--- config.mk ---
export PLATFORM = asap7
export DESIGN_NAME = bram_port_arbiter
export DESIGN_NICKNAME = d
export VERILOG_FILES = /design/src/rtl/mhp_pkg.sv /design/src/rtl/rr_pick.sv /design/src/rtl/bram_port_arbiter.sv
export SDC_FILE = /design/constraint.sdc
export NUM_CORES = 1
export LEC_CHECK = 0
export BUFFER_PORTS_ARGS = -buffer_cell BUFx2_ASAP7_75t_R
export CORE_MARGIN = 2.5
export CORE_UTILIZATION = 35
export CORNER = TC
export CTS_BUF_LIST = BUFx16f_ASAP7_75t_R
export CTS_CLUSTER_SIZE = 16
export DETAILED_ROUTE_END_ITERATION = 8
export PLACE_DENSITY = 0.66
export SETUP_SLACK_MARGIN = 15.0
export SKIP_LAST_GASP = 1
export SYNTH_ARGS = -nofsm -noshare
export SYNTH_HDL_FRONTEND = slang
export SYNTH_SLANG_ARGS = --single-unit
--- constraint.sdc ---
# times in ps, capacitances in fF
create_clock -name i_clk -period 400 [get_ports i_clk]
set_clock_uncertainty 15 [all_clocks]
set_input_delay 20 -clock i_clk [delete_from_list [all_inputs] [get_ports i_clk]]
set_output_delay 20 -clock i_clk [all_outputs]
set_load 2 [all_outputs]
--- src/rtl/mhp_pkg.sv ---
// Shared constants and types for the mhp record-BRAM datapath.
package mhp_pkg;

    localparam int BRAM_AW = 10;
    localparam int BRAM_DW = 8;

    localparam int REQ_SCS  = 0;
    localparam int REQ_SET  = 1;
    localparam int REQ_SEND = 2;

    typedef enum logic {
        ARB = 1'b0,
        OWN = 1'b1
    } arb_state_t;

endpackage

--- src/rtl/rr_pick.sv ---
// Combinational round-robin picker: first request above the last owner.
module rr_pick #(
    parameter int N_REQ = 3,
    parameter int IW    = (N_REQ > 1) ? $clog2(N_REQ) : 1
) (
    input  logic [N_REQ-1:0] req,
    input  logic [IW-1:0]    last,
    output logic [N_REQ-1:0] onehot,
    output logic [IW-1:0]    idx
);

    logic [IW:0] s;

    // Scan from farthest to nearest so the nearest candidate wins.
    always_comb begin
        onehot = '0;
        idx    = '0;
        s      = '0;
        for (int i = N_REQ; i >= 1; i--) begin
            s = {1'b0, last} + (IW+1)'(i);
            if (s >= (IW+1)'(N_REQ))
                s = s - (IW+1)'(N_REQ);
            if (req[s[IW-1:0]]) begin
                onehot              = '0;
                onehot[s[IW-1:0]]   = 1'b1;
                idx                 = s[IW-1:0];
            end
        end
    end

endmodule

--- src/rtl/bram_port_arbiter.sv ---
// Request/grant arbiter sharing the single-port record BRAM,
// with bounded round-robin bursts and tagged read return.
module bram_port_arbiter
    import mhp_pkg::*;
#(
    parameter int N_REQ     = 3,
    parameter int AW        = BRAM_AW,
    parameter int DW        = BRAM_DW,
    parameter int MAX_BURST = 16
) (
    input  logic                i_clk,
    input  logic                i_rst,
    input  logic [N_REQ-1:0]    i_req,
    input  logic [N_REQ-1:0]    i_we,
    input  logic [N_REQ*AW-1:0] i_addr,
    input  logic [N_REQ*DW-1:0] i_wdata,
    output logic [N_REQ-1:0]    o_gnt,
    output logic [N_REQ-1:0]    o_rvalid,
    output logic [DW-1:0]       o_rdata,
    output logic                o_mem_en,
    output logic                o_mem_we,
    output logic [AW-1:0]       o_mem_addr,
    output logic [DW-1:0]       o_mem_wdata,
    input  logic [DW-1:0]       i_mem_rdata
);

    localparam int IW = (N_REQ > 1) ? $clog2(N_REQ) : 1;
    localparam int CW = $clog2(MAX_BURST + 1);
    localparam logic [CW-1:0] CMAX = CW'(MAX_BURST);

    arb_state_t     state;
    logic [IW-1:0]  owner;
    logic [IW-1:0]  last_owner;
    logic [CW-1:0]  cnt;
    logic [CW-1:0]  cnt_nx;

    logic [N_REQ-1:0] pick_oh;
    logic [IW-1:0]    pick_idx;

    logic access;
    logic own_req;
    logic others;
    logic expire;

    rr_pick #(
        .N_REQ (N_REQ),
        .IW    (IW)
    ) u_pick (
        .req    (i_req),
        .last   (last_owner),
        .onehot (pick_oh),
        .idx    (pick_idx)
    );

    assign own_req = i_req[owner];
    assign access  = |(o_gnt & i_req);
    assign others  = |(i_req & ~o_gnt);
    assign cnt_nx  = (cnt == CMAX) ? cnt : cnt + CW'(1);
    assign expire  = (cnt_nx == CMAX) && others;
    assign o_rdata = i_mem_rdata;

    // Only the owner's buses reach the BRAM, and only on access cycles.
    always_comb begin
        o_mem_en    = access;
        o_mem_we    = 1'b0;
        o_mem_addr  = '0;
        o_mem_wdata = '0;
        if (access) begin
            o_mem_we    = i_we[owner];
            o_mem_addr  = i_addr[owner*AW +: AW];
            o_mem_wdata = i_wdata[owner*DW +: DW];
        end
    end

    always_ff @(posedge i_clk) begin
        if (i_rst) begin
            state      <= ARB;
            o_gnt      <= '0;
            o_rvalid   <= '0;
            cnt        <= '0;
            owner      <= '0;
            last_owner <= IW'(N_REQ - 1);
        end else begin
            o_rvalid <= o_gnt & {N_REQ{access & ~i_we[owner]}};
            unique case (state)
                ARB: begin
                    if (|i_req) begin
                        state <= OWN;
                        o_gnt <= pick_oh;
                        owner <= pick_idx;
                        cnt   <= '0;
                    end
                end
                OWN: begin
                    if (!own_req || expire) begin
                        state      <= ARB;
                        o_gnt      <= '0;
                        last_owner <= owner;
                    end else begin
                        cnt <= cnt_nx;
                    end
                end
                default: state <= ARB;
            endcase
        end
    end

endmodule
Word-level counts from Yosys, hierarchy flattened
Index checks and enable logic that the tools add are counted.

cells by class
  $add $sub $neg = 7
  order comparisons = 10
  muxes and demuxes = 38
  bitwise gates (word level) = 7
  equal/unequal tests = 5
  reductions and logical operators = 13
  shift operators = 2
  div/mod/pow operators = 0
  $mul = 1

operator list
  kind                   number
  $shiftx A30 B7 Y10     1
  $shiftx A24 B6 Y8      1
  $mux W3                5
  $mux W5                3
  $lt A2 B3 Y1 const B   4
  $mux W2                6
  $mux W1                11
  $bmux W1 S2            5
  $eq A5 B5 Y1 const B   2
  $mux W10               1
  $pmux W5 S2            1
  $and A3 B3 Y3          3
  $ge A3 B2 Y1 const B   3
  $reduce_or A3 Y1       3
  $mux W8                1
  $reduce_and A2 Y1      4
  $add A2 B2 Y3 const B  2
  $demux W1 S2           3
  $ge A2 B1 Y1 const B   3
  $pmux W3 S2            1
  $sub A2 B2 Y2 const B  3
  $add A5 B1 Y5 const B  1
  $mul A2 B3 Y5 const B  1
  $logic_and A1 B1 Y1    4
  other kinds (9)        11

word-level totals
  memories = 0
  register bits = 16
  ROM bits = 0
  logic and storage cells = 89
  bits in latches = 0
  output and inout bits = 34
  RAM bits = 0

Longest topological paths before layout
Gate-level depths: netlist (run 1).

  depth after elaboration = 12
  mapped depth = 6
  depth with buffers taken out = 5

Cells and area by module
Synthesis (run 1) repeated with hierarchy kept, for this count alone.

second synthesis, totals
  cell total of the unflattened synthesis = 204
  area total of the unflattened synthesis = 22.118 um^2

by module, submodules not included
  module             cells each  instances  seq. area each (um^2)  area each (um^2)
  bram_port_arbiter  191         1          4.666                  20.806
  rr_pick            13          1          0.000                  1.312

Worst setup path before layout (run 1)
Ideal clock, no wire load.

  path kind = reg2reg
  start point = register cnt[0]
  end point = register o_gnt[1]
  setup slack = 143.2 ps
  required time = 378.6 ps
  data arrival time = 235.4 ps
  stages on the path, launching flop included = 7
  period minus slack after synthesis = 256.8 ps
  library setup time = 6.4 ps
  path through = DFFHQNx1 > BUFx6f > OR4x1 > OR2x2 > AO21x2 > AO21x2 > AO32x1

between the ends
  word-level cells in the longest chain between the ends = 7

ends and longest elaborated chain
  item                                                  RTL line                  RTL
  from (decl)                                           bram_port_arbiter.sv:34   logic [CW-1:0] cnt;
  from (signal assigned)                                bram_port_arbiter.sv:100  cnt <= cnt_nx;
  $add A5 B1 Y5 / $eq A5 B5 Y1 (equally long branches)  bram_port_arbiter.sv:58   assign cnt_nx = (cnt == CMAX) ? cnt : cnt + CW'(1);
  $mux W5 *                                             bram_port_arbiter.sv:58
  $eq A5 B5 Y1 *                                        bram_port_arbiter.sv:59   assign expire = (cnt_nx == CMAX) && others;
  $logic_and A1 B1 Y1 *                                 bram_port_arbiter.sv:59
  $logic_or A1 B1 Y1 *                                  bram_port_arbiter.sv:95   if (!own_req || expire) begin
  $ne A2 B1 Y1 (no line) *                              n/a
  $reduce_and A2 Y1 (no line) *                         n/a
  to (signal assigned)                                  bram_port_arbiter.sv:89   o_gnt <= pick_oh;
  to (decl)                                             bram_port_arbiter.sv:17   output logic [N_REQ-1:0] o_gnt,

Mark *: on every way between the ends. The rest lies on a longest branch, timed or not.
A chain may end at the register's enable or synchronous reset.

Worst setup path in the final report (run 1)
  start point = register owner[1]
  end point = output port o_mem_we

between the ends
  word-level cells in the longest chain between the ends = 3

ends and longest elaborated chain
  item                           RTL line                 RTL
  from (decl)                    bram_port_arbiter.sv:32  logic [IW-1:0] owner;
  from (signal assigned)         bram_port_arbiter.sv:90  owner <= pick_idx;
  $bmux W1 S2                    bram_port_arbiter.sv:69  o_mem_we = i_we[owner];
  $mux W1 (implied by the code)  bram_port_arbiter.sv:69
  $mux W1                        bram_port_arbiter.sv:68  if (access) begin
  to (decl)                      bram_port_arbiter.sv:21  output logic o_mem_we,

No other way between the ends. The select of a mux whose other input is x is not followed.

==> flow_summary.toml, run 1 <==
[routing]
num_vias = 2082
drt_drc_violations_left = 0
drt_wl_total_um = 710
wl_m3_um = 272
viasPerCell = 6.20
wl_m2_um = 246
dr.pass1.iters = 2
drtIter0Drc = 47
dr_wl_m4_um = 89
wl_per_cell_um = 2.11
ant_nets = 0

[sta]
setup_slack_ps = 84.0
slew_viol_final = 0
holdWs_ps = 3.42
fmax_mhz = 3160
worst_pin_slew_ps = 86.1
min_period_over_period_pct = 79.0
min_period_ps = 316
fin_setup_tns_ps = 0
maxSlewHeadroom_pct = 73.1
setup_viol = 0
hold_violations = 0
rsz0062_at_grt = "false"

[synthesis]
synth_area_um2 = 22.7
yosys.area_share.simple_pct = 32.7
synth_comb_area_leader = "compound AO/OA/AOI/OAI gates"
ys_seq_elements = 16
synth_area_leaders = "DFFHQNx1 (21%), AND2x2 (17%), AO22x1 (12%), AO21x1 (9.2%), BUFx2 (7.1%)"
syn_inst = 207
ys_warn_count = 1
synth-xor-area-share_pct = 0
syn-num-nets = 277
synth_largest_area_cell = "DFFHQNx1"
yosys.cell_types.count = 27
syn_avg_cell_area_um2 = 0.110
yosys.area_share.adder_pct = 0
synth_top_area_share_pct = 20.5
synth-compound-area-share_pct = 35.4
yosysSeqAreaShare_pct = 20.5

[cts]
clkLatencyLatePin_ps = 36
holdBufCountCts = 0
cts_root_buffer = "BUFx16f"
clkSlewWorstSetupHoldPaths_ps = 10
numCtsBuffers = 3
cts.sinks = 16
cts_tree = "done"
clock_path_buffers = 2
ctsHtreeMaxLevel = 1
post-cts-setup-buffers = 0
cts_resized = 0

[die]
die_h_um = 13.1
start_util_pct = 36.3
die_area_um2 = 170
fp.dieW_um = 13.1
placementRows = 29
core_area_um2 = 62.6
io_pins = 104

[setup_path]
slowest_delay_ps = 80
cp_max_fo = 19
crit_required_ps = 365
critPathCaptureType = "output port"
path_cells = "INVx1, BUFx3, AO21x1, AO22x1, AND2x2, BUFx2"
slowest_stage = "DFFHQNx1"
cp_data_arrival_time_ps = 281
setup.worst_path.start_class = "register"
worstSetupPathType = "reg2out"
rr_worst_depth = 4

[grt]
grt_pass1_wl_mm = 1.06
grt_usage_pct = 4.94
grt_overflow = 0
grt_start_max_net_pins = 22
first_global_vias = 2004

[final_layout]
final_common_cell = "BUFx2"
drive_gt1_share_pct = 55.4
final_cell_mix = "BUFx2 (87), AND2x2 (44), AO21x1 (24)"
antennaDiodeCount = 0
finish.instance_area_um2 = 30.3
area_growth_pct = 33.3
fin_nets = 349

[pwr]
power_mw = 0.193
irDropWorstVdd_mv = 2.47
power.leakage_nw = 26.4
power.density_mw_per_mm2 = 6390

[placed_design]
place_area_um2 = 29.3
port_buffers = 87
dp_hpwl_um = 600
pre_cts_ws_ps = 108
place_congestion = 0.536

[job]
max_cap_viol_count = 0

[min_path]
holdPathStages = 2
min_path_type = "in2reg"

[run_status]
status = "complete, no violations"
## synth_stat cells
master and count:
OAI22x1 4, AO22x1 20, OR5x2 1, NAND2x1 8
BUFx6f 1, NAND3x2 1, AOI21x1 2, AOI221x1 1
OR2x2 6, OA211x2 1, AO21x2 2, OR3x1 6
AND3x1 2, AO222x2 2, AO21x1 24, INVx1 19
AOI211x1 4, AO221x1 1, NOR2x1 6, BUFx2 22
OA21x2 3, OAI21x1 1, AND2x2 44, AND4x1 5
OR4x1 2, AO32x1 3, DFFHQNx1 16
## logic make-up (layout without fill, tap and decap cells)
family                 after synthesis  after routing
DFF                                 16             16
AOI/OAI and AO/OA                   68             68
and+or+nand+nor                     81             81
buffers and inverters               42            113
## where the power goes
| part | switching (mW) | internal (mW) |
|---|---|---|
| combinational | 0.0284 | 0.0354 |
| sequential | 0.00438 | 0.0516 |
| clock | 0.0212 | 0.0525 |
| total | 0.0539 | 0.140 |
## sequential cells by signal, summed over array words and instances, names as in the netlist
signal      count
last_owner      2
owner           2
o_gnt           3
cnt             5
o_rvalid        3
state           1
## critical path, delay by kind of cell, from the launching register on
family,cells,cell delay [ps]
AOI/OAI and AO/OA,2,57
buffers and inverters,3,84
DFF,1,80
and+or+nand+nor,1,21
## layout make-up
| class | count | area (um2) |
|---|---|---|
| multi-input cells | 149 | 15.5 |
| clock buffers | 3 | 0.962 |
| repair buffers | 90 | 6.60 |
| clock inverters | 1 | 0.0583 |
| inverters | 19 | 0.831 |
| well taps | 58 | 1.69 |
| fillers | 332 | 32.3 |
| flip-flops and latches | 16 | 4.67 |
## worst paths after layout
path         slack, ps            end  startpoint
min reg2reg         50    o_rvalid[1]    o_gnt[1]
max                 84       o_mem_we    owner[1]
min                  3  last_owner[0]       i_rst
max reg2reg        114       o_gnt[1]    owner[1]
## routing by layer
| metal | track usage [%] | vias up | part of all wire, % |
|---|---|---|---|
| M7 | 0 | - | 0 |
| M3 | 8.13 | 150 | 38 |
| M6 | 0 | 0 | 0 |
| M1 | - | 858 | - |
| M2 | 9.79 | 1009 | 35 |
| M5 | 4.47 | 0 | 14 |
| M4 | 2.21 | 65 | 13 |
## metrics by stage
stage	utilization, %	cells
6_report	48.4	336
5_1_grt	48.4	336
4_1_cts	48.4	336
3_5_place_dp	46.8	332
3_3_place_gp	46.8	332
2_1_floorplan	-	207
No activity file was read; power rests on OpenSTA's default activity.
==> run 2, diff against run 1 <==
==> constraint.sdc (replaced) <==
# times in ps, capacitances in fF
create_clock -name i_clk -period 320 [get_ports i_clk]
set_clock_uncertainty 15 [all_clocks]
set_input_delay 16 -clock i_clk [delete_from_list [all_inputs] [get_ports i_clk]]
set_output_delay 16 -clock i_clk [all_outputs]
set_load 2 [all_outputs]
==> run 2 against run 1 <==
Against the previous run: hold slack got worse by 1.0 ps; register-to-register slack got worse by 63 ps; highest routed layer unchanged; largest power group unchanged; first-iteration DRC count rose by 77%.
==> flow_summary.toml, run 2 (synthesis gave the netlist of run 1 again) <==
[setup_path]
rr_worst_depth = 5
setup.worst_path.start_class = "register"
critPathCaptureType = "output port"
slowest_stage = "AO222x2"
r2r-end = "o_gnt[1]"
crit_required_ps = 289
worstSetupPathType = "reg2out"
path_buf_inv = 2
cp_data_arrival_time_ps = 259
slowest_delay_ps = 68
path_cells = "INVx1, AO222x2, AND2x2, BUFx2"
cp_max_fo = 21
reg2reg_slack_ps = 52
cp_top_family = "compound AO/OA/AOI/OAI gates"
rr_startpoint = "cnt[1]"

[final_layout]
final_common_cell = "BUFx2"
drive_gt1_share_pct = 55.9
final_cell_mix = "BUFx2 (87), AND2x2 (44), AO21x1 (24)"
fin_nets = 352
area_growth_pct = 34.7
finish.instance_area_um2 = 30.6
reg_top3 = "cnt: 5 flops, o_gnt: 3 flops, o_rvalid: 3 flops"
largest-register = "cnt"
antennaDiodeCount = 0
largest_register_ffs = 5

[routing]
dr.pass1.iters = 3
drtIter0Drc = 83
wl_per_cell_um = 2.10
viasPerCell = 6.41
num_vias = 2172
drt_wl_total_um = 712
ant_nets = 0
drt_drc_violations_left = 0

[cts]
clkSlewWorstSetupHoldPaths_ps = 10
cts_resized = 0
numCtsBuffers = 3
clkLatencyLatePin_ps = 36
cts_tree = "done"
holdBufCountCts = 0
post-cts-setup-buffers = 0
ctsHtreeMaxLevel = 1
clock_path_buffers = 2
cts_root_buffer = "BUFx16f"
cts.sinks = 16

[die]
core_area_um2 = 62.6
die_area_um2 = 170
start_util_pct = 36.3
fp.dieW_um = 13.1
die_h_um = 13.1
io_pins = 104
placementRows = 29

[run_status]
status = "complete, no violations"

[min_path]
worstHoldStart = "i_rst"
whs_endpoint = "last_owner[0]"
min_path_type = "in2reg"
holdPathStages = 2

[grt]
first_global_vias = 1926
grt_pass1_wl_mm = 1.03
grt_start_max_net_pins = 23
grtUsagem4_pct = 2.21
m2_usage_pct = 9.46
grt_busiest_layer = "M2"
grt_overflow = 0
grt_usage_pct = 4.82
use_m3_pct = 7.80

[sta]
rsz0062_at_grt = "false"
min_period_over_period_pct = 90.6
setup_viol = 0
hold_violations = 0
fin_setup_tns_ps = 0
worst_pin_slew_ps = 79.1
slew_viol_final = 0
fmax_mhz = 3450
maxSlewHeadroom_pct = 75.3
min_period_ps = 290

[placed_design]
port_buffers = 87
dp_hpwl_um = 598
place_congestion = 0.528
place_area_um2 = 29.6

[pwr]
power.density_mw_per_mm2 = 7930
irDropWorstVdd_mv = 3.58
power.leakage_nw = 27.1

[job]
max_cap_viol_count = 0
-- run 2: cell types whose count changed in the layout (fill, tap and decap cells not counted) --
cell and delta:
BUFx6f +1, BUFx3 +2
-- run 2: where the power goes --
| group | leakage [nW] | internal (mW) | switching [mW] |
|---|---|---|---|
| Sequential | 3.54 | 0.0645 | 0.00387 |
| Clock | 1.59 | 0.0656 | 0.0256 |
| Combinational | 21.9 | 0.0456 | 0.0374 |
| Total | 27.1 | 0.176 | 0.0668 |
-- run 2: worst max-delay path by stage --
| stage | from | to | slack [ps] | cells after the start |
|---|---|---|---|---|
| final | o_gnt[2] | o_mem_we | 30 | 4 |
| after global routing | o_gnt[2] | o_mem_addr[8] | 20 | 4 |
| after CTS | owner[1] | o_mem_addr[0] | 30 | 6 |
| after detailed placement | owner[1] | o_gnt[0] | 54 | 6 |
| after global placement | owner[1] | o_gnt[0] | 56 | 6 |
| after floorplan | cnt[0] | o_gnt[1] | 63 | 6 |
-- run 2: per-stage QoR --
step	power (mW)	hold slack [ps]	utilization, %	std cells	setup WS, ps
global route	0.250	4.28	48.9	339	20.1
finish	0.243	2.39	48.9	339	30.1
detailed placement	0.153	17.0	47.3	335	53.9
global placement	0.153	17.0	47.3	335	56.3
floorplan	0.132	13.4	-	207	63.2
CTS	0.244	0.497	48.9	339	29.8
-- run 2: metal layers --
layer / part of all wire (%) / wire length [um]
M2: 35 / 246
M3: 37 / 264
M4: 13 / 96
M5: 15 / 105
M6: 0 / 0
M7: 0 / 0
-- run 2: area by class of cell --
type                       count  area (um2)
multi-input combinational    149        15.5
tap                           58        1.69
inverter                      19       0.831
timing repair buffer          93        6.93
clock buffer                   3       0.962
clock inverter                 1      0.0583
sequential                    16        4.67
fill                         352        32.0
==> run 3, diff against run 2 <==
--- a/config.mk
+++ b/config.mk
@@ -12,9 +12,12 @@
 export CTS_BUF_LIST = BUFx16f_ASAP7_75t_R
 export CTS_CLUSTER_SIZE = 16
 export DETAILED_ROUTE_END_ITERATION = 8
+export HOLD_SLACK_MARGIN = 15.0
+export MAX_ROUTING_LAYER = M5
 export PLACE_DENSITY = 0.66
 export SETUP_SLACK_MARGIN = 15.0
 export SKIP_LAST_GASP = 1
 export SYNTH_ARGS = -nofsm -noshare
 export SYNTH_HDL_FRONTEND = slang
 export SYNTH_SLANG_ARGS = --single-unit
+export TNS_END_PERCENT = 5
==> run 3 against run 2 <==
Against the previous run: clock-buffer cell count stayed put; die area stayed put; setup slack worse by 2.0 ps; highest routed layer unchanged; maximum frequency is 0.68% lower; cell count is 0.59% higher; global-route usage is 1.5 points higher; critical endpoint is now o_mem_wdata[0]; sequential share of layout area is 0.072 points lower.
==> flow_summary.toml, run 3 (synthesis gave the netlist of run 1 again) <==
[sta]
fin_setup_tns_ps = 0
rsz0062_at_grt = "false"
fmax_mhz = 3430
holdWs_ps = 14.9
worst_pin_slew_ps = 77.8
maxSlewHeadroom_pct = 75.7
min_period_over_period_pct = 91.2
min_period_ps = 292
slew_viol_final = 0
hold_violations = 0
setup_viol = 0

[routing]
viasPerCell = 6.36
dr.pass1.iters = 4
drt_drc_violations_left = 0
num_vias = 2170
wl_per_cell_um = 2.11
drtIter0Drc = 69
ant_nets = 0
drt_wl_total_um = 718

[pwr]
power_mw = 0.243
irDropWorstVdd_mv = 3.96
power.density_mw_per_mm2 = 7910
power.leakage_nw = 27.2

[grt]
first_global_vias = 1942
grt_overflow = 0
grt_start_max_net_pins = 23
grt_usage_pct = 6.30
grt_pass1_wl_mm = 1.03

[die]
start_util_pct = 36.3
core_area_um2 = 62.6
io_pins = 104
die_h_um = 13.1
die_area_um2 = 170
fp.dieW_um = 13.1
placementRows = 29

[placed_design]
dp_hpwl_um = 603
place_inst = 335
port_buffers = 87
place_congestion = 0.570
place_area_um2 = 29.6

[cts]
ctsHtreeMaxLevel = 1
post-cts-setup-buffers = 0
cts_root_buffer = "BUFx16f"
cts_tree = "done"
numCtsBuffers = 3
holdBufCountCts = 2
clkSlewWorstSetupHoldPaths_ps = 10
cts.sinks = 16
clkLatencyLatePin_ps = 36
cts_resized = 0
clock_path_buffers = 2

[setup_path]
rr_worst_depth = 6
critPathCaptureType = "output port"
reg2reg_slack_ps = 50
worstSetupPathType = "reg2out"
path_cells = "INVx1, BUFx3, AO21x1, AO22x1, AND2x2, BUFx2"
path_buf_inv = 3
crit_required_ps = 289
slowest_stage = "DFFHQNx1"
setup.worst_path.start_class = "register"
rr_startpoint = "owner[1]"
cp_top_family = "buffers and inverters"
cp_max_fo = 12
cp_data_arrival_time_ps = 261
slowest_delay_ps = 56
r2r-end = "o_gnt[1]"

[min_path]
whs_endpoint = "o_gnt[2]"
worstHoldStart = "i_req[2]"
min_path_type = "in2reg"
holdPathStages = 3

[final_layout]
reg_top3 = "cnt: 5 flops, o_gnt: 3 flops, o_rvalid: 3 flops"
antennaDiodeCount = 0
num-fill-cells = 330
drive_gt1_share_pct = 56.2
final_cell_mix = "BUFx2 (89), AND2x2 (44), AO21x1 (24)"
fin_nets = 354
largest_register_ffs = 5
final_cells = 341
largest-register = "cnt"
finish.instance_area_um2 = 30.7
area_growth_pct = 35.4
final_common_cell = "BUFx2"

[job]
max_cap_viol_count = 0

[run_status]
status = "complete, no violations"
-- run 3: cell types whose count changed in the layout (fill, tap and decap cells not counted), sizes merged --
cell  previous run  this run
BUF             96        98
-- run 3: how the worst max path moves through the flow --
stage | start | end | depth (start not counted) | slack [ps]
2_1_floorplan | cnt[0] | o_gnt[1] | 6 | 63
3_3_place_gp | owner[1] | o_gnt[0] | 6 | 56
3_5_place_dp | owner[1] | o_gnt[1] | 6 | 53
4_1_cts | owner[1] | o_mem_wdata[0] | 6 | 28
5_1_grt | owner[1] | o_mem_wdata[0] | 6 | 21
6_report | owner[1] | o_mem_wdata[0] | 6 | 28
-- run 3: final cells by class --
cell class / instances / area [um2] / area share, %
clock buffers: 3 / 0.962 / 3.13
clock inverters: 1 / 0.0583 / 0.190
inverters: 19 / 0.831 / 2.70
multi-input cells: 149 / 15.5 / 50.3
flip-flops and latches: 16 / 4.67 / 15.2
well taps: 58 / 1.69 / 5.50
repair buffers: 95 / 7.07 / 23.0
-- run 3: report_power, final --
group | leakage [nW] | switching, mW | internal (mW) | total [mW]
Sequential | 3.54 | 0.00379 | 0.0645 | 0.0683
Combinational | 22.1 | 0.0378 | 0.0459 | 0.0838
Clock | 1.59 | 0.0255 | 0.0656 | 0.0911
-- run 3: worst reg2reg max path: cells and delay by family (launching register included) --
family	cells	stage delay, ps
DFF	1	55
buffers and inverters	1	30
AOI/OAI and AO/OA	4	139
and+or+nand+nor	1	26
-- run 3: through the flow --
step	setup WS [ps]	util (%)
after global placement	56.3	47.3
final	28.1	49.1
after CTS	27.7	49.1
after floorplan	63.2	-
after global routing	20.7	49.1
after detailed placement	53.3	47.3
-- run 3: metal layers --
metal | share of wire, % | GRT usage (%) | vias up | routed length [um]
M6 | 0 | - | 0 | 0
M2 | 36 | 9.97 | 1061 | 255
M1 | - | - | 868 | -
M4 | 11 | 1.49 | 67 | 80
M7 | 0 | - | - | 0
M5 | 14 | 4.14 | 0 | 97
M3 | 40 | 8.36 | 174 | 285
